The PDK used here is IHP SG13G2 with a modified .lib file: the timing, capacitance and power values were changed, while the .lef, .gds and wire RC files are unchanged. All results below are for the modified .lib, and differ from what the original PDK gives.

**config.mk**
```make
export PLATFORM = ihp-sg13g2
export DESIGN_NAME = mem_arbiter_flat
export DESIGN_NICKNAME = d
export VERILOG_FILES = /design/src/rtl/mem_arbiter_if.sv /design/src/rtl/mem_arbiter.sv /design/src/flat_wrapper.sv
export SDC_FILE = /design/constraint.sdc
export NUM_CORES = 1
export LEC_CHECK = 0
export BUFFER_PORTS_ARGS = -buffer_cell sg13g2_buf_2
export CORE_MARGIN = 25
export CORE_UTILIZATION = 47
export CTS_BUF_LIST = sg13g2_buf_4
export DETAILED_ROUTE_END_ITERATION = 16
export LIB_FILES = /design/modified/sg13g2_stdcell_typ_1p20V_25C.lib
export PLACE_DENSITY = 0.81
export SLEW_MARGIN = 10
export SYNTH_ARGS = -nofsm -noshare
export SYNTH_HDL_FRONTEND = slang
export SYNTH_SLANG_ARGS = --single-unit
```
**constraint.sdc**
```tcl
create_clock -name clock -period 1.6 [get_ports clock]
set_input_delay 0.32 -clock clock [delete_from_list [all_inputs] [get_ports clock]]
set_output_delay 0.32 -clock clock [all_outputs]
set_load 0.01 [all_outputs]
```
**src/rtl/mem_arbiter_if.sv**
```systemverilog
// Signal bundle shared by the CPU port (C), the loader/debug port (L),
// the arbiter and the unified memory.
interface mem_arbiter_if #(
  parameter int AW = 32,
  parameter int DW = 32
);
  logic          c_req;
  logic          c_we;
  logic [AW-1:0] c_addr;
  logic [DW-1:0] c_wdata;
  logic          c_gnt;
  logic          c_done;
  logic [DW-1:0] c_rdata;

  logic          l_req;
  logic          l_we;
  logic [AW-1:0] l_addr;
  logic [DW-1:0] l_wdata;
  logic          l_gnt;
  logic          l_done;
  logic [DW-1:0] l_rdata;

  logic          m_ena_R;
  logic          m_ena_W;
  logic [AW-1:0] m_addr;
  logic [DW-1:0] m_data_W;
  logic [DW-1:0] m_data_R;
  logic          busy;

  modport slave (
    input  c_req, c_we, c_addr, c_wdata,
    input  l_req, l_we, l_addr, l_wdata,
    input  m_data_R,
    output c_gnt, c_done, c_rdata,
    output l_gnt, l_done, l_rdata,
    output m_ena_R, m_ena_W, m_addr, m_data_W, busy
  );

  modport master (
    output c_req, c_we, c_addr, c_wdata,
    output l_req, l_we, l_addr, l_wdata,
    output m_data_R,
    input  c_gnt, c_done, c_rdata,
    input  l_gnt, l_done, l_rdata,
    input  m_ena_R, m_ena_W, m_addr, m_data_W, busy
  );
endinterface

```
**src/rtl/mem_arbiter.sv**
```systemverilog
// Two-port fixed-priority arbiter and access sequencer for the unified memory.
// C has priority; a burst counter forces an L grant after MAX_BURST C grants.
module mem_arbiter #(
  parameter int AW        = 32,
  parameter int DW        = 32,
  parameter int RD_LAT    = 1,
  parameter int MAX_BURST = 4
) (
  input  logic          clock,
  input  logic          rst,
  mem_arbiter_if.slave  bus
);

  localparam logic [1:0] IDLE = 2'd0;
  localparam logic [1:0] WR   = 2'd1;
  localparam logic [1:0] RD   = 2'd2;

  localparam logic [2:0] LAT_LAST  = 3'(RD_LAT);
  localparam logic [3:0] BURST_MAX = 4'(MAX_BURST);
  localparam logic       OWNER_C   = 1'b0;

  logic [1:0]    state_q, state_d;
  logic          owner_q, owner_d;
  logic          we_q, we_d;
  logic [AW-1:0] addr_q, addr_d;
  logic [DW-1:0] wdata_q, wdata_d;
  logic [2:0]    latCnt_q, latCnt_d;
  logic [3:0]    burstCnt_q, burstCnt_d;
  logic          cDone_q, cDone_d;
  logic          lDone_q, lDone_d;
  logic [DW-1:0] cRdata_q, cRdata_d;
  logic [DW-1:0] lRdata_q, lRdata_d;
  logic          grantC, grantL;

  // Grants are suppressed while reset is low so nothing is accepted on the reset edge.
  always_comb begin
    grantC = 1'b0;
    grantL = 1'b0;
    if (rst && state_q == IDLE) begin
      if (bus.c_req && !(bus.l_req && burstCnt_q == BURST_MAX)) begin
        grantC = 1'b1;
      end else if (bus.l_req) begin
        grantL = 1'b1;
      end
    end
  end

  always_comb begin
    state_d    = state_q;
    owner_d    = owner_q;
    we_d       = we_q;
    addr_d     = addr_q;
    wdata_d    = wdata_q;
    latCnt_d   = latCnt_q;
    burstCnt_d = burstCnt_q;
    cDone_d    = 1'b0;
    lDone_d    = 1'b0;
    cRdata_d   = cRdata_q;
    lRdata_d   = lRdata_q;

    case (state_q)
      IDLE: begin
        if (grantC || grantL) begin
          owner_d  = grantL;
          we_d     = grantL ? bus.l_we    : bus.c_we;
          addr_d   = grantL ? bus.l_addr  : bus.c_addr;
          wdata_d  = grantL ? bus.l_wdata : bus.c_wdata;
          state_d  = we_d ? WR : RD;
          latCnt_d = we_d ? 3'd0 : 3'd1;
        end
        // Only C grants made while L is waiting count toward the starvation bound.
        if (grantC && bus.l_req) begin
          burstCnt_d = (burstCnt_q == BURST_MAX) ? burstCnt_q : burstCnt_q + 4'd1;
        end else if (grantC || grantL) begin
          burstCnt_d = 4'd0;
        end
      end

      WR: begin
        state_d = IDLE;
        if (owner_q == OWNER_C) cDone_d = 1'b1;
        else                    lDone_d = 1'b1;
      end

      RD: begin
        if (latCnt_q == LAT_LAST) begin
          state_d  = IDLE;
          latCnt_d = 3'd0;
          if (owner_q == OWNER_C) begin
            cDone_d  = 1'b1;
            cRdata_d = bus.m_data_R;
          end else begin
            lDone_d  = 1'b1;
            lRdata_d = bus.m_data_R;
          end
        end else begin
          latCnt_d = latCnt_q + 3'd1;
        end
      end

      default: state_d = IDLE;
    endcase
  end

  always_ff @(posedge clock) begin
    if (!rst) begin
      state_q    <= IDLE;
      owner_q    <= OWNER_C;
      we_q       <= 1'b0;
      addr_q     <= '0;
      wdata_q    <= '0;
      latCnt_q   <= 3'd0;
      burstCnt_q <= 4'd0;
      cDone_q    <= 1'b0;
      lDone_q    <= 1'b0;
      cRdata_q   <= '0;
      lRdata_q   <= '0;
    end else begin
      state_q    <= state_d;
      owner_q    <= owner_d;
      we_q       <= we_d;
      addr_q     <= addr_d;
      wdata_q    <= wdata_d;
      latCnt_q   <= latCnt_d;
      burstCnt_q <= burstCnt_d;
      cDone_q    <= cDone_d;
      lDone_q    <= lDone_d;
      cRdata_q   <= cRdata_d;
      lRdata_q   <= lRdata_d;
    end
  end

  // Memory address/data come straight from the captured request and hold between accesses.
  assign bus.c_gnt    = grantC;
  assign bus.l_gnt    = grantL;
  assign bus.c_done   = cDone_q;
  assign bus.l_done   = lDone_q;
  assign bus.c_rdata  = cRdata_q;
  assign bus.l_rdata  = lRdata_q;
  assign bus.m_ena_W  = (state_q == WR);
  assign bus.m_ena_R  = (state_q == RD);
  assign bus.m_addr   = addr_q;
  assign bus.m_data_W = wdata_q;
  assign bus.busy     = (state_q != IDLE);

endmodule

```
**src/flat_wrapper.sv**
```systemverilog
// flat-port wrapper written by rule: the top's interface ports become plain ports
module mem_arbiter_flat 
#(
  parameter int AW        = 32,
  parameter int DW        = 32,
  parameter int RD_LAT    = 1,
  parameter int MAX_BURST = 4
)
  (clock, rst, bus_c_req, bus_c_we, bus_c_addr, bus_c_wdata, bus_l_req, bus_l_we, bus_l_addr, bus_l_wdata, bus_m_data_R, bus_c_gnt, bus_c_done, bus_c_rdata, bus_l_gnt, bus_l_done, bus_l_rdata, bus_m_ena_R, bus_m_ena_W, bus_m_addr, bus_m_data_W, bus_busy);
  mem_arbiter_if #(.AW(AW), .DW(DW)) bus_i ();
  input  logic clock;
  input  logic rst;
  input wire logic [$bits(bus_i.c_req)-1:0] bus_c_req;
  input wire logic [$bits(bus_i.c_we)-1:0] bus_c_we;
  input wire logic [$bits(bus_i.c_addr)-1:0] bus_c_addr;
  input wire logic [$bits(bus_i.c_wdata)-1:0] bus_c_wdata;
  input wire logic [$bits(bus_i.l_req)-1:0] bus_l_req;
  input wire logic [$bits(bus_i.l_we)-1:0] bus_l_we;
  input wire logic [$bits(bus_i.l_addr)-1:0] bus_l_addr;
  input wire logic [$bits(bus_i.l_wdata)-1:0] bus_l_wdata;
  input wire logic [$bits(bus_i.m_data_R)-1:0] bus_m_data_R;
  output wire logic [$bits(bus_i.c_gnt)-1:0] bus_c_gnt;
  output wire logic [$bits(bus_i.c_done)-1:0] bus_c_done;
  output wire logic [$bits(bus_i.c_rdata)-1:0] bus_c_rdata;
  output wire logic [$bits(bus_i.l_gnt)-1:0] bus_l_gnt;
  output wire logic [$bits(bus_i.l_done)-1:0] bus_l_done;
  output wire logic [$bits(bus_i.l_rdata)-1:0] bus_l_rdata;
  output wire logic [$bits(bus_i.m_ena_R)-1:0] bus_m_ena_R;
  output wire logic [$bits(bus_i.m_ena_W)-1:0] bus_m_ena_W;
  output wire logic [$bits(bus_i.m_addr)-1:0] bus_m_addr;
  output wire logic [$bits(bus_i.m_data_W)-1:0] bus_m_data_W;
  output wire logic [$bits(bus_i.busy)-1:0] bus_busy;
  assign bus_i.c_req = bus_c_req;
  assign bus_i.c_we = bus_c_we;
  assign bus_i.c_addr = bus_c_addr;
  assign bus_i.c_wdata = bus_c_wdata;
  assign bus_i.l_req = bus_l_req;
  assign bus_i.l_we = bus_l_we;
  assign bus_i.l_addr = bus_l_addr;
  assign bus_i.l_wdata = bus_l_wdata;
  assign bus_i.m_data_R = bus_m_data_R;
  assign bus_c_gnt = bus_i.c_gnt;
  assign bus_c_done = bus_i.c_done;
  assign bus_c_rdata = bus_i.c_rdata;
  assign bus_l_gnt = bus_i.l_gnt;
  assign bus_l_done = bus_i.l_done;
  assign bus_l_rdata = bus_i.l_rdata;
  assign bus_m_ena_R = bus_i.m_ena_R;
  assign bus_m_ena_W = bus_i.m_ena_W;
  assign bus_m_addr = bus_i.m_addr;
  assign bus_m_data_W = bus_i.m_data_W;
  assign bus_busy = bus_i.busy;
  mem_arbiter #(.AW(AW), .DW(DW), .RD_LAT(RD_LAT), .MAX_BURST(MAX_BURST)) u_core (.clock(clock), .rst(rst), .bus(bus_i));
endmodule
```
**ihp-sg13g2_excerpts/config.mk**
```make
# From ihp-sg13g2/config.mk (excerpt)
# The design's config.mk overrides what is set with ?=.
export DONT_USE_CELLS += \
sg13g2_lgcp_1 \
sg13g2_sighold \
sg13g2_slgcp_1 \
sg13g2_dfrbp_2
export IO_PLACER_V ?= Metal2
export IO_PLACER_H ?= Metal3
export CORE_MARGIN ?= 17.5
export PLACE_DENSITY ?= 0.65
export MIN_ROUTING_LAYER    ?= Metal2
export MAX_ROUTING_LAYER    ?= Metal5
```
**ihp-sg13g2_excerpts/tech.lef**
```lef
# From ihp-sg13g2/lef/sg13g2_tech.lef (excerpt)
LAYER Metal1
  TYPE ROUTING ;
  DIRECTION HORIZONTAL ;
  PITCH 0.42 ;
  WIDTH 0.16 ;
END Metal1
LAYER Metal2
  TYPE ROUTING ;
  DIRECTION VERTICAL ;
  PITCH 0.48 ;
  WIDTH 0.20 ;
END Metal2
LAYER Metal3
  TYPE ROUTING ;
  DIRECTION HORIZONTAL ;
  PITCH 0.42 ;
  WIDTH 0.20 ;
END Metal3
LAYER Metal4
  TYPE ROUTING ;
  DIRECTION VERTICAL ;
  PITCH 0.48 ;
  WIDTH 0.20 ;
END Metal4
LAYER Metal5
  TYPE ROUTING ;
  DIRECTION HORIZONTAL ;
  PITCH 0.42 ;
  WIDTH 0.20 ;
END Metal5
# From ihp-sg13g2/lef/sg13g2_stdcell.lef (excerpt)
SITE CoreSite
  CLASS CORE ;
  SIZE 0.48 BY 3.78 ;
END CoreSite
```
**ihp-sg13g2_excerpts/setRC.tcl**
```tcl
# From ihp-sg13g2/setRC.tcl (excerpt)
# Resistance in kohm and capacitance in pF, per um of wire. Final timing uses extracted values instead.
set_layer_rc -layer Metal2 -resistance 2.53519E-03 -capacitance 1.69121E-04
set_layer_rc -layer Metal3 -resistance 1.54329E-03 -capacitance 1.82832E-04
set_layer_rc -layer Metal4 -resistance 6.31424E-04 -capacitance 1.66454E-04
set_layer_rc -layer Metal5 -resistance 6.84051E-04 -capacitance 8.57431E-05
set_wire_rc -signal -resistance 2.07259E-03 -capacitance 1.73072E-04
set_wire_rc -clock -resistance 2.48603E-03 -capacitance 1.44812E-04
```
**ihp-sg13g2_excerpts/modified/cells.lib**
```liberty
/* modified .lib (not the original values) */
/* An excerpt, not the whole library; the values are the modified ones that the flow read. It holds,
   for a selection of cell families, the type with the most total area after synthesis (run 1). It
   also covers part of the worst setup path after layout (run 1). Some of that path's arcs have
   their delay table, with only the index points near the path's slews and loads. Further tables are
   examples, with their first few index points only. Other cells, attributes and tables are omitted.
   */
/* /design/modified/sg13g2_stdcell_typ_1p20V_25C.lib (modified) */
library (sg13g2_stdcell_typ_1p20V_25C) {
  delay_model : table_lookup;
  capacitive_load_unit (1,pf);
  leakage_power_unit : "1pW";
  time_unit : "1ns";
  voltage_unit : "1V";
  input_threshold_pct_fall : 50;
  input_threshold_pct_rise : 50;
  nom_voltage : 1.2;
  output_threshold_pct_fall : 50;
  output_threshold_pct_rise : 50;
  slew_lower_threshold_pct_fall : 20;
  slew_lower_threshold_pct_rise : 20;
  slew_upper_threshold_pct_fall : 80;
  slew_upper_threshold_pct_rise : 80;
  power_lut_template (POWER_7x7ds1) {
    variable_1 : input_transition_time;
    variable_2 : total_output_net_capacitance;
  }
  lu_table_template (TIMING_DELAY_7x7ds1) {
    variable_1 : input_net_transition;
    variable_2 : total_output_net_capacitance;
  }
  power_lut_template (passive_POWER_7x1ds1) {
    variable_1 : input_transition_time;
  }
  cell (sg13g2_a21oi_1) {
    area : 9.072;
    cell_leakage_power : 69.831;
    pin (Y) {
      direction : "output";
      function : "!((A1*A2)+B1)";
      internal_power () {
        related_pin : "B1";
        rise_power (POWER_7x7ds1) {
          index_1 ("0.0186, 0.0966");
          index_2 ("0.001, 0.0234");
          values ( \
            "0.00297645, 0.00357032", \
            "0.00289756, 0.00324001" \
          );
        }
      }
    }
    pin (A1) {
      direction : "input";
      capacitance : 0.00355643;
    }
    pin (A2) {
      direction : "input";
      capacitance : 0.0035984;
    }
    pin (B1) {
      direction : "input";
      capacitance : 0.00339638;
    }
  }
  cell (sg13g2_a21oi_2) {
    area : 14.5152;
    pin (Y) {
      direction : "output";
      function : "!((A1*A2)+B1)";
      timing () {
        related_pin : "A1";
        timing_sense : negative_unate;
        timing_type : combinational;
        cell_fall (TIMING_DELAY_7x7ds1) {
          index_1 ("0.0186, 0.0966, 0.174");
          index_2 ("0.001, 0.0468, 0.078");
          values ( \
            "0.0552246, 0.204452, 0.302672", \
            "0.0974976, 0.26876, 0.367685", \
            "0.123418, 0.325108, 0.42973" \
          );
        }
      }
    }
    pin (A1) {
      direction : "input";
      capacitance : 0.00685939;
    }
    pin (A2) {
      direction : "input";
      capacitance : 0.00717473;
    }
    pin (B1) {
      direction : "input";
      capacitance : 0.00665533;
    }
  }
  cell (sg13g2_and4_1) {
    area : 14.5152;
    cell_leakage_power : 133.68;
    pin (X) {
      direction : "output";
      function : "(A*B*C*D)";
      timing () {
        related_pin : "A";
        timing_sense : positive_unate;
        timing_type : combinational;
        cell_rise (TIMING_DELAY_7x7ds1) {
          index_1 ("0.0186, 0.0966");
          index_2 ("0.001, 0.0234, 0.039");
          values ( \
            "0.161572, 0.279243, 0.34395", \
            "0.204281, 0.322926, 0.387518" \
          );
        }
      }
    }
    pin (A) {
      direction : "input";
      capacitance : 0.00255935;
    }
    pin (B) {
      direction : "input";
      capacitance : 0.00269545;
    }
    pin (C) {
      direction : "input";
      capacitance : 0.00269049;
    }
    pin (D) {
      direction : "input";
      capacitance : 0.00269908;
    }
  }
  cell (sg13g2_buf_1) {
    area : 7.2576;
    pin (X) {
      direction : "output";
      function : "A";
      timing () {
        related_pin : "A";
        timing_sense : positive_unate;
        timing_type : combinational;
        cell_fall (TIMING_DELAY_7x7ds1) {
          index_1 ("0.0186, 0.0966, 0.174");
          index_2 ("0.001, 0.0234, 0.039");
          values ( \
            "0.0822093, 0.16831, 0.222727", \
            "0.133351, 0.221732, 0.276253", \
            "0.164457, 0.255004, 0.309694" \
          );
        }
      }
    }
    pin (A) {
      direction : "input";
      capacitance : 0.00271607;
    }
  }
  cell (sg13g2_buf_2) {
    area : 9.072;
    pin (X) {
      direction : "output";
      function : "A";
      timing () {
        related_pin : "A";
        timing_sense : positive_unate;
        timing_type : combinational;
        cell_rise (TIMING_DELAY_7x7ds1) {
          index_1 ("0.0186, 0.0966");
          index_2 ("0.001, 0.0468");
          values ( \
            "0.0874665, 0.196875", \
            "0.145873, 0.256968" \
          );
        }
      }
    }
    pin (A) {
      direction : "input";
      capacitance : 0.00314311;
    }
  }
  cell (sg13g2_buf_8) {
    area : 23.5872;
    cell_leakage_power : 574.933;
    pin (X) {
      direction : "output";
      function : "A";
    }
    pin (A) {
      direction : "input";
      capacitance : 0.0102789;
    }
  }
  cell (sg13g2_dfrbpq_1) {
    area : 48.9888;
    cell_leakage_power : 326.73;
    pin (Q) {
      direction : "output";
      function : "IQ";
      timing () {
        related_pin : "CLK";
        timing_sense : non_unate;
        timing_type : rising_edge;
        cell_rise (TIMING_DELAY_7x7ds1) {
          index_1 ("0.0186, 0.0966");
          index_2 ("0.001, 0.0234");
          values ( \
            "0.151623, 0.214909", \
            "0.188067, 0.251911" \
          );
        }
      }
    }
    pin (CLK) {
      direction : "input";
      capacitance : 0.00332362;
      internal_power () {
        rise_power (passive_POWER_7x1ds1) {
          index_1 ("0.0186, 0.0966");
          values ( \
            "0.0140294, 0.0135388" \
          );
        }
      }
    }
    pin (D) {
      direction : "input";
      capacitance : 0.00170354;
    }
    pin (RESET_B) {
      direction : "input";
      capacitance : 0.00610399;
    }
    ff (IQ,IQN) {
      clear : "RESET_B'";
      clocked_on : "CLK";
      next_state : "D";
    }
  }
  cell (sg13g2_inv_1) {
    area : 5.4432;
    cell_leakage_power : 64.8933;
    pin (Y) {
      direction : "output";
      function : "!(A)";
      timing () {
        related_pin : "A";
        timing_sense : negative_unate;
        timing_type : combinational;
        cell_rise (TIMING_DELAY_7x7ds1) {
          index_1 ("0.0186, 0.0966");
          index_2 ("0.001, 0.0234, 0.039");
          values ( \
            "0.0193308, 0.0798031, 0.120449", \
            "0.0374434, 0.119736, 0.162001" \
          );
        }
      }
    }
    pin (A) {
      direction : "input";
      capacitance : 0.00344094;
    }
  }
  cell (sg13g2_nand2b_1) {
    area : 9.072;
    cell_leakage_power : 93.8911;
    pin (Y) {
      direction : "output";
      function : "!(!A_N*B)";
      timing () {
        related_pin : "A_N";
        timing_sense : positive_unate;
        timing_type : combinational;
        cell_rise (TIMING_DELAY_7x7ds1) {
          index_1 ("0.0186, 0.0966");
          index_2 ("0.001, 0.0234");
          values ( \
            "0.0635497, 0.143427", \
            "0.104238, 0.184812" \
          );
        }
      }
    }
    pin (A_N) {
      direction : "input";
      capacitance : 0.00224218;
    }
    pin (B) {
      direction : "input";
      capacitance : 0.00302537;
    }
  }
  cell (sg13g2_nor2_1) {
    area : 7.2576;
    cell_leakage_power : 79.6066;
    pin (Y) {
      direction : "output";
      function : "!(A+B)";
    }
    pin (A) {
      direction : "input";
      capacitance : 0.00437858;
    }
    pin (B) {
      direction : "input";
      capacitance : 0.00420345;
    }
  }
  cell (sg13g2_nor2b_2) {
    area : 12.7008;
    pin (Y) {
      direction : "output";
      function : "!(A+!B_N)";
      timing () {
        related_pin : "B_N";
        timing_sense : positive_unate;
        timing_type : combinational;
        cell_rise (TIMING_DELAY_7x7ds1) {
          index_1 ("0.0186, 0.0966, 0.174");
          index_2 ("0.001, 0.0468");
          values ( \
            "0.106838, 0.291016", \
            "0.158554, 0.342893", \
            "0.192889, 0.378306" \
          );
        }
      }
    }
    pin (A) {
      direction : "input";
      capacitance : 0.00816718;
    }
    pin (B_N) {
      direction : "input";
      capacitance : 0.00385988;
    }
  }
  cell (sg13g2_o21ai_1) {
    area : 9.072;
    cell_leakage_power : 101.312;
    pin (Y) {
      direction : "output";
      function : "!((A1+A2)*B1)";
      timing () {
        related_pin : "A1";
        timing_sense : negative_unate;
        timing_type : combinational;
        cell_rise (TIMING_DELAY_7x7ds1) {
          index_1 ("0.0186, 0.0966");
          index_2 ("0.001, 0.0234");
          values ( \
            "0.120983, 0.404765", \
            "0.17258, 0.463418" \
          );
        }
      }
      internal_power () {
        related_pin : "B1";
        rise_power (POWER_7x7ds1) {
          index_1 ("0.0186, 0.0966");
          index_2 ("0.001, 0.0234");
          values ( \
            "0.00195054, 0.00254204", \
            "0.0017739, 0.00227019" \
          );
        }
      }
    }
    pin (A1) {
      direction : "input";
      capacitance : 0.00407958;
    }
    pin (A2) {
      direction : "input";
      capacitance : 0.00404213;
    }
    pin (B1) {
      direction : "input";
      capacitance : 0.00388365;
    }
  }
  cell (sg13g2_or2_1) {
    area : 9.072;
    cell_leakage_power : 122.938;
    pin (X) {
      direction : "output";
      function : "(A+B)";
      timing () {
        related_pin : "A";
        timing_sense : positive_unate;
        timing_type : combinational;
        cell_rise (TIMING_DELAY_7x7ds1) {
          index_1 ("0.0186, 0.0966");
          index_2 ("0.001, 0.0234");
          values ( \
            "0.0766587, 0.166384", \
            "0.127201, 0.217638" \
          );
        }
      }
    }
    pin (A) {
      direction : "input";
      capacitance : 0.00246875;
    }
    pin (B) {
      direction : "input";
      capacitance : 0.00229712;
    }
  }
  cell (sg13g2_tiehi) {
    area : 7.2576;
    cell_leakage_power : 31.3557;
    pin (L_HI) {
      direction : "output";
      function : "1";
    }
  }
  cell (sg13g2_xor2_1) {
    area : 14.5152;
    cell_leakage_power : 92.4085;
    pin (X) {
      direction : "output";
      function : "(A^B)";
      timing () {
        related_pin : "A";
        timing_sense : non_unate;
        timing_type : combinational;
        cell_rise (TIMING_DELAY_7x7ds1) {
          index_1 ("0.0186, 0.0966");
          index_2 ("0.001, 0.0234, 0.039");
          values ( \
            "0.0775186, 0.25168, 0.370964", \
            "0.115288, 0.295372, 0.415044" \
          );
        }
      }
    }
    pin (A) {
      direction : "input";
      capacitance : 0.0074114;
    }
    pin (B) {
      direction : "input";
      capacitance : 0.00662494;
    }
  }
}
```
The following results are with the modified .lib, not the original.
==> Use of the excerpt's cells after synthesis (run 1) <==
{ "synth_cells_by_type": {"columns": ["cell_type", "n", "total_area_um2"], "rows": [
  ["dfrbpq_1", 140, 6858.4],
  ["a21oi_1", 197, 1787.2],
  ["o21ai_1", 131, 1188.4],
  ["and4_1", 64, 929.0],
  ["buf_8", 27, 636.9],
  ["nand2b_1", 67, 607.8],
  ["buf_2", 26, 235.9],
  ["buf_1", 25, 181.4],
  ["nor2_1", 9, 65.3],
  ["inv_1", 6, 32.7],
  ["or2_1", 2, 18.1],
  ["a21oi_2", 1, 14.5],
  ["xor2_1", 1, 14.5],
  ["nor2b_2", 1, 12.7],
  ["tiehi", 1, 7.3],
  ["other types (14)", 123, 1126.7],
  ["total", 821, 13716.8]
]} }

==> Slew, load and delay along the final worst setup path (run 1) <==
With extracted wires. A load is pins plus wire; the timer also models wire resistance, so a delay can differ from the table's value at that load.
{ "layout_launch": {"path_kind": "register to output", "launch_clock_arrival_ns": 0.7003} }
{ "layout_arcs": {"columns": ["cell_type", "pins", "edges", "wire_delay_in_ns", "input_slew_ns", "fanout", "output_load_pF", "cell_delay_ns"], "rows": [
  ["dfrbpq_1", "CLK->Q", "rise->rise", 0.0000, 0.0689, 2, 0.0138, 0.2114],
  ["nor2b_2", "B_N->Y", "rise->rise", 0.0002, 0.0626, 4, 0.0210, 0.2164],
  ["a21oi_2", "A1->Y", "rise->fall", 0.0002, 0.1445, 2, 0.0252, 0.2135],
  ["buf_8", "A->X", "fall->fall", 0.0007, 0.1624, 2, 0.0192, 0.1995],
  ["buf_1", "A->X", "fall->fall", 0.0003, 0.0442, 2, 0.0162, 0.1580],
  ["nor2_2", "A->Y", "fall->rise", 0.0002, 0.0918, 1, 0.0070, 0.1103],
  ["buf_2", "A->X", "rise->rise", 0.0001, 0.0707, 1, 0.0174, 0.1660]
]} }
{ "layout_path_end": {"t_arrival_ns": 1.9772, "required_ns": 1.2800, "path_slack_ns": -0.6972} }

The following results are with the modified .lib, not the original.
==> results.rst, run 1 <==
.. list-table::
   :header-rows: 1

   * - Metric
     - Value
   * - Metal2 routed wirelength after detailed routing
     - 30100 um
   * - Status
     - finished, violations left
   * - Capturing element type of the critical path
     - output port
   * - Category of the worst setup path launch point
     - register
   * - Net switching power of the design
     - 0.00255 W
   * - Main area contributors after synthesis
     - sg13g2_dfrbpq_1 50%, sg13g2_a21oi_1 13%, sg13g2_o21ai_1 8.7%, sg13g2_and4_1 6.8%, sg13g2_buf_8 4.6%
   * - Fraction of layout instances using a drive strength above 1
     - 43.5%
   * - DRC violation count after routing
     - 0
   * - Highest attainable clock frequency
     - 435 MHz
   * - Worst-Margin Slew
     - 514 ps
   * - Clock latency on the worst-skew pair
     - 730 ps
   * - Worst hold-check path type
     - primary input to register
   * - Starting density of the core
     - 48.5%
   * - Clock tree from TritonCTS
     - done
   * - Cells after Synth
     - 821
   * - HPWL Detailed
     - 33500 um
   * - # clock sinks
     - 140
   * - Count of antenna-violating nets left after detailed routing
     - 0
   * - Uppermost signal routing layer after detailed routing
     - Metal5
   * - CP startpoint
     - u_core.burstCnt_q[2]
   * - RSZ-0062 raised after global routing
     - yes
   * - Worst endpoint required time
     - 1280 ps
   * - Cells traversed along the worst timing path
     - nor2b_2 > a21oi_2 > buf_8 > buf_1 > nor2_2 > buf_2
   * - Proportion of total power due to net switching
     - 23.1%
   * - Placeable core region
     - 28300 um^2
   * - Worst hold slack
     - 26.3 ps
   * - Headroom to the max-slew limit
     - 79.5%
   * - Sequential Power Share
     - 58.6%
   * - H-Tree Level Count
     - 5
   * - Routed wire length
     - 64300 um
   * - Fin crit share
     - 144%
   * - Violated checks
     - fanout limit, setup timing
   * - Total via count after detailed routing
     - 10800
   * - Vias in the first global route
     - 9618
   * - Relative contribution of combinational cells to total power
     - 20.1%
   * - Final setup violation count
     - 143
   * - Most instantiated flip-flop cell in the synthesis netlist
     - sg13g2_dfrbpq_1
   * - ANT cells
     - 0
   * - Number of nets at the end of the flow
     - 1723
   * - Largest area contributor in the synthesized netlist
     - sg13g2_dfrbpq_1
   * - Sum of internal, switching and leakage power
     - 0.0110 W
   * - Number of buffers on the longest clock path
     - 3
   * - Standard-cell row count
     - 44
   * - Sequential fraction of the synthesis area
     - 50.0%
   * - Cell internal power dissipation
     - 0.00849 W
   * - Number of antenna violations at the first check in global routing
     - 0
   * - Ports
     - 301
   * - Number of max-cap violations
     - 0
   * - Class of the most critical setup path
     - register to output port
   * - IR drop worst, VDD
     - 4.59 mV
   * - Via density per instance
     - 6.91
   * - Number of placed instances, taps included
     - 1370
   * - Post-synth cell types
     - 29
   * - Metal3 wirelength from detailed routing
     - 23700 um
   * - Final WS setup
     - -697 ps
   * - Root buf cell
     - sg13g2_buf_4
   * - Total congestion overflow after global routing
     - 0
   * - DIE AREA
     - 48800 um^2
   * - Max Fanout on Critical Path
     - 4
   * - Combined global-route utilization of all metal layers
     - 14.6%
   * - CTS Buf Count
     - 49
   * - DIE HEIGHT
     - 221 um
   * - Drt wl/cell
     - 41.1 um
   * - Synthesis Warnings
     - 1
   * - LEAKAGE
     - 399 nW
   * - Width of the chip
     - 221 um
   * - Register bit total from synthesis
     - 140
   * - IO Port Bufs
     - 300
   * - First-pass GRT wire length
     - 78300 um
   * - Commonest non-fill, non-tap cell in the layout
     - sg13g2_buf_2
   * - Number of well taps
     - 0
   * - Hold Violations, Final
     - 0
   * - Critical Path Slowest Stage Cell
     - sg13g2_nor2b_2
   * - Clock power share
     - 21.3%
   * - Amount of wire on Metal4 after detailed routing
     - 10500 um
   * - Critical Path Max Stage Delay
     - 220 ps
   * - 1st-pass router iterations
     - 5
   * - Global placer's final weighted congestion
     - 0.602
   * - Final core utilization
     - 84.6%
   * - Start point of the worst hold path
     - bus_c_addr[6]
   * - FF-to-FF Start
     - u_core.state_q[0]
   * - Final Non-Filler Cells
     - 1567
   * - Initial drt markers
     - 1522
   * - Area growth from synthesis to layout
     - 74.4%
   * - Commonest non-fill, non-tap cells in the layout
     - 330 x sg13g2_buf_2, 140 x sg13g2_tiehi, 138 x sg13g2_dfrbpq_1, 131 x sg13g2_o21ai_1, 105 x sg13g2_a21oi_2
   * - Pin count of the biggest net entering global routing
     - 17
   * - Clock edge transition at the registers on the reported setup and hold paths
     - 70 ps
   * - Total standard cell area after synthesis
     - 13700 um^2
   * - Max-fanout violation count
     - 1
   * - Filler Cell Count
     - 798
   * - Arrival time at the worst endpoint
     - 1980 ps
   * - Fraction of post-synthesis cell area in the top cell type by area
     - 50.0%
   * - Final count of pins violating max slew
     - 0
   * - Setup clock skew after layout
     - 39.8 ps
   * - Minimum period implied by the final worst setup slack
     - 2300 ps
   * - Cell Pwr Density
     - 462 nW/um^2
   * - Synthesized area divided by synthesized cell count
     - 16.7 um^2
worst paths after layout:
| path | slack, ps | cells past startpoint | end |
|---|---|---|---|
| setup reg to reg | -660 | 9 | u_core.bus.l_rdata[11] |
| setup / recovery | -700 | 6 | bus_l_gnt |
| hold / removal | 30 | 3 | u_core.bus.m_addr[6] |
| hold reg to reg | 360 | 2 | u_core.bus.c_rdata[26] |
per-layer routing:
layer	up-vias	global-route usage (%)
Metal3	1182	19.9
Metal1	4380	-
Metal2	5232	38.5
Metal4	39	2.38
Metal5	-	0
cell type report:
type / instances / area [um^2] / area share (%)
Timing Repair Buffer: 638 / 8770 / 36.7
Sequential cell: 140 / 6860 / 28.7
Multi-Input combinational cell: 581 / 6460 / 27.0
Tie cell: 140 / 1020 / 4.25
Clock buffer: 49 / 711 / 2.97
Clock inverter: 12 / 65.3 / 0.273
Inverter: 7 / 39.9 / 0.167
power groups by stage:
stage | Combinational (W) | Sequential (W) | Clock, W
6_report | 0.00222 | 0.00647 | 0.00235
5_1_grt | 0.00231 | 0.00648 | 0.00249
4_1_cts | 0.00182 | 0.00645 | 0.00219
3_5_place_dp | 0.00136 | 0.00656 | 0
3_3_place_gp | 0.00133 | 0.00656 | 0
2_1_floorplan | 0.000701 | 0.00659 | 0
Yosys cell counts, types with 3 or more instances:
cell             instances
sg13g2_nand3_1           8
sg13g2_buf_8            27
sg13g2_nand2b_1         67
sg13g2_nor2b_1           3
sg13g2_buf_4            14
sg13g2_nor4_1            4
sg13g2_nor2_1            9
sg13g2_nand2_1          69
sg13g2_and4_1           64
sg13g2_inv_1             6
sg13g2_nor3_1            6
sg13g2_a21o_1            4
sg13g2_buf_2            26
sg13g2_buf_1            25
sg13g2_dfrbpq_1        140
sg13g2_a21oi_1         197
sg13g2_nand4_1           4
sg13g2_and3_1            3
sg13g2_nand3b_1          3
sg13g2_o21ai_1         131
worst max-delay path: cells and delay by family, from the launching register on:
kind,cells,cell delay [ps]
buffers and inverters,3,530
and+or+nand+nor,2,330
DFF,1,210
AOI/OAI and AO/OA,1,210
metrics by stage:
step	setup TNS (ps)	worst slack (ps)	instance area, um^2
2_1_floorplan	0	7.57	14700
3_3_place_gp	-8100	-163	18400
3_5_place_dp	-25600	-495	18400
4_1_cts	-37600	-603	22500
5_1_grt	-79830	-839	23900
6_report	-64580	-697	23900
flip-flops by register name, indices dropped and copies added, names as in the netlist, 2 cells and up:
register,cells
u_core.latCnt_q,3
u_core.bus.m_data_W,32
u_core.burstCnt_q,4
u_core.bus.l_rdata,32
u_core.bus.c_rdata,32
u_core.bus.m_addr,32
u_core.state_q,2
repair_timing:
item | 4_1_cts | 5_1_grt
pin swaps | 49 | 98
resized for setup | 193 | 181
hold buffers | 97 | 0
setup buffers | 30 | 16
endpoints found under the hold margin | 130 | 0
endpoints found under the setup margin | 126 | 144
cells by family (layout without fill, tap and decap cells):
kind of cell	count (synthesis)	in the layout	share of synthesized area [%]
AOI/OAI and AO/OA	335	335	22.3
and+or+nand+nor	245	245	18.1
DFF	140	140	50.0
buffers and inverters	99	706	9.46
other	1	140	0.0529
xor gates and xnor gates	1	1	0.106
No activity file was read; power rests on OpenSTA's default activity.
==> run 2: changes to the inputs <==
MAX_ROUTING_LAYER = Metal4   (was not set)
The following results are with the modified .lib, not the original.
==> run 2 against run 1 <==
- the run still ends with fanout limit, setup timing unresolved
- first-iteration DRC count decreased by 0.26%
- register-to-register slack hardly changed
- setup slack got worse by 45 ps
- sequential share of layout area stayed put
- combinational power about the same
- via count increased by 0.30%
- non-clock buffer count did not move
- largest power group unchanged
==> results.rst, run 2 (same netlist as run 1, synthesis figures left out) <==
.. list-table::
   :header-rows: 1

   * - Metric
     - Value
   * - Status
     - finished, violations left
   * - Violated checks
     - fanout limit, setup timing
   * - IR drop worst, VDD
     - 6.84 mV
   * - Worst hold-check path type
     - primary input to register
   * - Highest attainable clock frequency
     - 427 MHz
   * - Start point of the worst hold path
     - bus_c_addr[6]
   * - Max Fanout on Critical Path
     - 4
   * - Cell Pwr Density
     - 463 nW/um^2
   * - IO Port Bufs
     - 300
   * - Commonest non-fill, non-tap cell in the layout
     - sg13g2_buf_2
   * - Logic depth of the worst register-to-register path
     - 9
   * - CTS Buf Count
     - 49
   * - Max-fanout violation count
     - 1
   * - Total via count after detailed routing
     - 10900
   * - Initial drt markers
     - 1518
   * - Capture point of the worst reg-to-reg path
     - u_core.bus.l_rdata[11]
   * - Area growth from synthesis to layout
     - 74.4%
   * - HPWL Detailed
     - 33500 um
   * - Final WS setup
     - -742 ps
   * - Worst-Margin Slew
     - 505 ps
   * - Routed wire length
     - 65200 um
   * - FF-to-FF Start
     - u_core.state_q[0]
   * - Minimum period implied by the final worst setup slack
     - 2340 ps
   * - RSZ-0062 raised after global routing
     - yes
   * - Final setup violation count
     - 143
   * - Starting density of the core
     - 48.5%
   * - Count of cells along the worst hold path
     - 3
   * - Class of the most critical setup path
     - register to output port
   * - DRC violation count after routing
     - 0
   * - End of the worst hold path
     - u_core.bus.m_addr[6]
   * - Combined global-route utilization of all metal layers
     - 20.2%
   * - DIE AREA
     - 48800 um^2
   * - Drt wl/cell
     - 41.6 um
   * - Final core utilization
     - 84.6%
   * - Number of max-cap violations
     - 0
   * - Headroom to the max-slew limit
     - 79.9%
   * - Clock latency on the worst-skew pair
     - 740 ps
   * - Root buf cell
     - sg13g2_buf_4
   * - Number of nets at the end of the flow
     - 1723
   * - Placeable core region
     - 28300 um^2
   * - Arrival time at the worst endpoint
     - 2020 ps
   * - Commonest non-fill, non-tap cells in the layout
     - 330 x sg13g2_buf_2, 140 x sg13g2_tiehi, 138 x sg13g2_dfrbpq_1, 131 x sg13g2_o21ai_1, 105 x sg13g2_a21oi_2
   * - Clock edge transition at the registers on the reported setup and hold paths
     - 70 ps
   * - Global placer's final weighted congestion
     - 0.757
   * - H-Tree Level Count
     - 5
   * - # clock sinks
     - 140
   * - Register-to-register setup slack
     - -660 ps
   * - Number of well taps
     - 0
   * - Worst endpoint required time
     - 1280 ps
   * - Final Non-Filler Cells
     - 1567
   * - Capturing element type of the critical path
     - output port
   * - Final count of pins violating max slew
     - 0
   * - Total congestion overflow after global routing
     - 0
   * - Setup clock skew after layout
     - 42.3 ps
   * - DIE HEIGHT
     - 221 um
   * - Category of the worst setup path launch point
     - register
   * - Vias in the first global route
     - 9665
   * - Hold Violations, Final
     - 0
   * - Via density per instance
     - 6.93
   * - Number of placed instances, taps included
     - 1370
   * - Number of antenna violations at the first check in global routing
     - 0
   * - Width of the chip
     - 221 um
   * - First-pass GRT wire length
     - 78700 um
   * - Clock tree from TritonCTS
     - done
   * - Count of antenna-violating nets left after detailed routing
     - 0
   * - LEAKAGE
     - 397 nW
   * - ANT cells
     - 0
   * - Pin count of the biggest net entering global routing
     - 17
   * - Number of buffers on the longest clock path
     - 3
   * - Standard-cell row count
     - 44
   * - 1st-pass router iterations
     - 6
   * - Fraction of layout instances using a drive strength above 1
     - 43.5%
   * - Ports
     - 301
   * - Post-Place Worst Slack
     - -495 ps
   * - Fin crit share
     - 146%
==> run 2: cell counts in the layout (fill, tap and decap cells not counted) <==
No cell type changed its count.
==> run 2: metrics by stage <==
stage / hold slack (ps) / cell area [um^2] / power (W) / TNS, ps
final: 33.8 / 23900 / 0.0111 / -65770
after global routing: -8.26 / 23900 / 0.0113 / -79760
after CTS: 34.0 / 22500 / 0.0105 / -37600
after detailed placement: 316 / 18400 / 0.00792 / -25600
after global placement: 316 / 18400 / 0.00789 / -8100
after floorplan: 288 / 14700 / 0.00729 / 0
==> run 2: how the worst max path moves through the flow <==
stage	start	to	slack, ps	depth (start not counted)
final	u_core.burstCnt_q[2]	bus_l_gnt	-740	6
after detailed placement	bus_c_req	u_core.bus.m_addr[5]	-500	8
after floorplan	bus_l_req	u_core.latCnt_q[1]	8	8
after CTS	u_core.state_q[0]	bus_c_gnt	-600	7
after global placement	bus_l_req	u_core.bus.m_addr[13]	-160	7
after global routing	u_core.burstCnt_q[2]	bus_l_gnt	-860	6
==> run 2: cell type report <==
| type | instances | area [um^2] |
|---|---|---|
| sequential | 140 | 6860 |
| timing repair buffer | 638 | 8770 |
| clock buffer | 49 | 711 |
| fill | 817 | 4340 |
| multi-input combinational | 581 | 6460 |
| clock inverter | 12 | 65.3 |
| tie | 140 | 1020 |
| inverter | 7 | 39.9 |
==> run 2: power by group <==
part,internal [W],total [W],switching (W)
sequential,0.00633,0.00647,0.000142
clock,0.00109,0.00238,0.00129
combinational,0.00107,0.00223,0.00116
==> run 2: repair_timing <==
action                     CTS  global route
hold buffers                97             0
pin swaps                   49            99
gates cloned                 0             0
gates resized for setup    193           181
setup endpoints to repair  126           144
setup buffers               30            16
hold endpoints to repair   130             0
==> run 2: layer usage <==
| metal | wire (um) | share of wire, % | GRT usage [%] |
|---|---|---|---|
| Metal2 | 30300 | 46 | 38.3 |
| Metal3 | 23900 | 37 | 19.9 |
| Metal4 | 11100 | 17 | 2.52 |
| Metal5 | 0 | 0 | - |
==> run 2: worst max-delay path, cell delays in order, from the launching register on <==
cell	delay (ps)
sg13g2_dfrbpq_1	210
sg13g2_nor2b_2	220
sg13g2_a21oi_2	210
sg13g2_buf_8	200
sg13g2_buf_1	160
sg13g2_nor2_2	130
sg13g2_buf_2	190
==> run 3: changes to the inputs <==
ABC_CLOCK_PERIOD_IN_PS = 1600   (was not set)
HOLD_SLACK_MARGIN = 0.1   (was not set)
The following results are with the modified .lib, not the original.
==> run 3 against run 2 <==
- highest routed layer unchanged
- die area stayed put
- fmax shrank 1.5%
- core utilization grew 2.0 points
- global-route usage grew 1.7 points
- first-iteration DRC count is 14% higher
- clock skew down 3.8 ps
- the run still ends with fanout limit, setup timing unresolved
- worst hold slack improved by 110 ps
- clock power is essentially flat
- cell count increased by 4.0%
- sequential power is essentially flat
- combinational power is 7% higher
- largest cell class unchanged
==> results.rst, run 3 (same netlist as run 1, synthesis figures left out) <==
.. list-table::
   :header-rows: 1

   * - Metric
     - Value
   * - Worst-Margin Slew
     - 526 ps
   * - Category of the worst setup path launch point
     - register
   * - Start point of the worst hold path
     - bus_l_addr[3]
   * - Clock tree from TritonCTS
     - done
   * - Ports
     - 301
   * - 1st-pass router iterations
     - 5
   * - First-pass GRT wire length
     - 84000 um
   * - Placeable core region
     - 28300 um^2
   * - Clock edge transition at the registers on the reported setup and hold paths
     - 90 ps
   * - Initial drt markers
     - 1737
   * - Fin crit share
     - 149%
   * - DIE AREA
     - 48800 um^2
   * - Number of buffers on the longest clock path
     - 3
   * - Logic depth of the worst register-to-register path
     - 10
   * - Max Fanout on Critical Path
     - 6
   * - Cells traversed along the worst timing path
     - nor2_2 > nand3_1 > buf_8 > buf_1 > buf_8 > buf_16 > buf_16 > buf_2 > o21ai_1 > a21oi_1
   * - Standard-cell row count
     - 44
   * - Fraction of layout instances using a drive strength above 1
     - 39.7%
   * - Number of max-cap violations
     - 0
   * - Critical Path Slowest Stage Cell
     - sg13g2_o21ai_1
   * - Drt wl/cell
     - 41.5 um
   * - Hold Violations, Final
     - 0
   * - DRC violation count after routing
     - 0
   * - Cell family with the largest share of critical-path delay
     - buffers and inverters
   * - H-Tree Level Count
     - 5
   * - Register-to-register setup slack
     - -780 ps
   * - IR drop worst, VDD
     - 4.56 mV
   * - Final WS setup
     - -778 ps
   * - ANT cells
     - 0
   * - HPWL Detailed
     - 33500 um
   * - LEAKAGE
     - 389 nW
   * - Clock latency on the worst-skew pair
     - 740 ps
   * - Filler Cell Count
     - 752
   * - IO Port Bufs
     - 300
   * - Final core utilization
     - 86.6%
   * - Area growth from synthesis to layout
     - 78.4%
   * - Routed wire length
     - 67700 um
   * - Number of nets at the end of the flow
     - 1785
   * - Violated checks
     - fanout limit, setup timing
   * - Total congestion overflow after global routing
     - 0
   * - End of the worst hold path
     - u_core.bus.m_addr[3]
   * - FF-to-FF Start
     - u_core.state_q[1]
   * - Worst hold-check path type
     - primary input to register
   * - Width of the chip
     - 221 um
   * - Metal2 routed wirelength after detailed routing
     - 30800 um
   * - Worst endpoint required time
     - 2180 ps
   * - Setup clock skew after layout
     - 38.5 ps
   * - Design Area, Final
     - 24500 um^2
   * - Highest attainable clock frequency
     - 421 MHz
   * - Combined global-route utilization of all metal layers
     - 21.9%
   * - Number of well taps
     - 0
   * - Placed cell area
     - 18400 um^2
   * - # clock sinks
     - 140
   * - Via density per instance
     - 6.97
   * - Final setup violation count
     - 143
   * - Commonest non-fill, non-tap cell in the layout
     - sg13g2_buf_2
   * - Final count of pins violating max slew
     - 0
   * - Count of cells along the worst hold path
     - 4
   * - Headroom to the max-slew limit
     - 79.0%
   * - Cell Pwr Density
     - 459 nW/um^2
   * - Vias in the first global route
     - 10100
   * - Global placer's final weighted congestion
     - 0.757
   * - Amount of wire on Metal4 after detailed routing
     - 12500 um
   * - DIE HEIGHT
     - 221 um
   * - Class of the most critical setup path
     - register to register
   * - Commonest non-fill, non-tap cells in the layout
     - 332 x sg13g2_buf_2, 153 x sg13g2_dlygate4sd3_1, 140 x sg13g2_tiehi, 137 x sg13g2_dfrbpq_1, 131 x sg13g2_o21ai_1
   * - Critical Path Max Stage Delay
     - 360 ps
   * - Capture point of the worst reg-to-reg path
     - u_core.bus.m_data_W[8]
   * - Setup TNS Final
     - -65930 ps
   * - Post-Place Worst Slack
     - -495 ps
   * - Max-fanout violation count
     - 1
   * - Count of buffer and inverter cells on the critical path
     - 6
   * - Count of antenna-violating nets left after detailed routing
     - 0
   * - Total via count after detailed routing
     - 11400
   * - Number of antenna violations at the first check in global routing
     - 0
   * - Root buf cell
     - sg13g2_buf_4
   * - Minimum period implied by the final worst setup slack
     - 2380 ps
   * - Metal3 wirelength from detailed routing
     - 24400 um
   * - Capturing element type of the critical path
     - register
   * - Starting density of the core
     - 48.5%
   * - Status
     - finished, violations left
   * - RSZ-0062 raised after global routing
     - yes
   * - Arrival time at the worst endpoint
     - 2960 ps
   * - Pin count of the biggest net entering global routing
     - 17
   * - CTS Buf Count
     - 49
## run 3: per-layer routing
metal | up-vias | global-route usage, % | share of wire (%)
Metal4 | 0 | 4.25 | 18
Metal2 | 5419 | 41.7 | 45
Metal3 | 1423 | 20.3 | 36
Metal1 | 4512 | - | -
Metal5 | - | - | 0
## run 3: per-stage QoR
| stage | total power, W | cells | hold WS [ps] |
|---|---|---|---|
| after global routing | 0.0115 | 1629 | 81.9 |
| final | 0.0112 | 1629 | 144 |
| after detailed placement | 0.00792 | 1370 | 316 |
| after floorplan | 0.00729 | 960 | 288 |
| after global placement | 0.00789 | 1367 | 316 |
| after CTS | 0.0105 | 1605 | 104 |
## run 3: worst max-delay path by stage
stage	from	slack (ps)	cells after the start	to
2_1_floorplan	bus_l_req	8	8	u_core.latCnt_q[1]
3_3_place_gp	bus_l_req	-160	7	u_core.bus.m_addr[13]
3_5_place_dp	bus_c_req	-500	8	u_core.bus.m_addr[5]
4_1_cts	u_core.state_q[0]	-600	7	bus_c_gnt
5_1_grt	u_core.burstCnt_q[2]	-920	6	bus_c_gnt
6_report	u_core.state_q[1]	-780	10	u_core.bus.m_data_W[8]
## run 3: worst register-to-register path, stage by stage, from the launching register on
cell and delay (ps):
sg13g2_dfrbpq_2 210, sg13g2_nor2_2 170, sg13g2_nand3_1 280, sg13g2_buf_8 240, sg13g2_buf_1 150, sg13g2_buf_8 150
sg13g2_buf_16 150, sg13g2_buf_16 150, sg13g2_buf_2 150, sg13g2_o21ai_1 360, sg13g2_a21oi_1 230
## run 3: what timing repair did
action	4_1_cts	5_1_grt
hold buffers	145	8
pin swaps	49	52
gates cloned	0	0
setup buffers	30	22
gates resized for setup	193	130
endpoints found under the hold margin	131	8
setup endpoints to repair	126	144
## run 3: final cells by class
cell class / count / area, um^2 / area share, %
timing repair buffer: 700 / 9410 / 38.5
clock buffer: 49 / 711 / 2.91
multi-input combinational: 581 / 6360 / 26.0
inverter: 7 / 39.9 / 0.163
clock inverter: 12 / 65.3 / 0.267
sequential: 140 / 6860 / 28.0
tie: 140 / 1020 / 4.15
## run 3: where the power goes
part           internal (W)  total, W  switching [W]
logic               0.00115   0.00238        0.00123
clock network       0.00109   0.00236        0.00128
registers           0.00633   0.00648       0.000149
total               0.00857    0.0112        0.00266
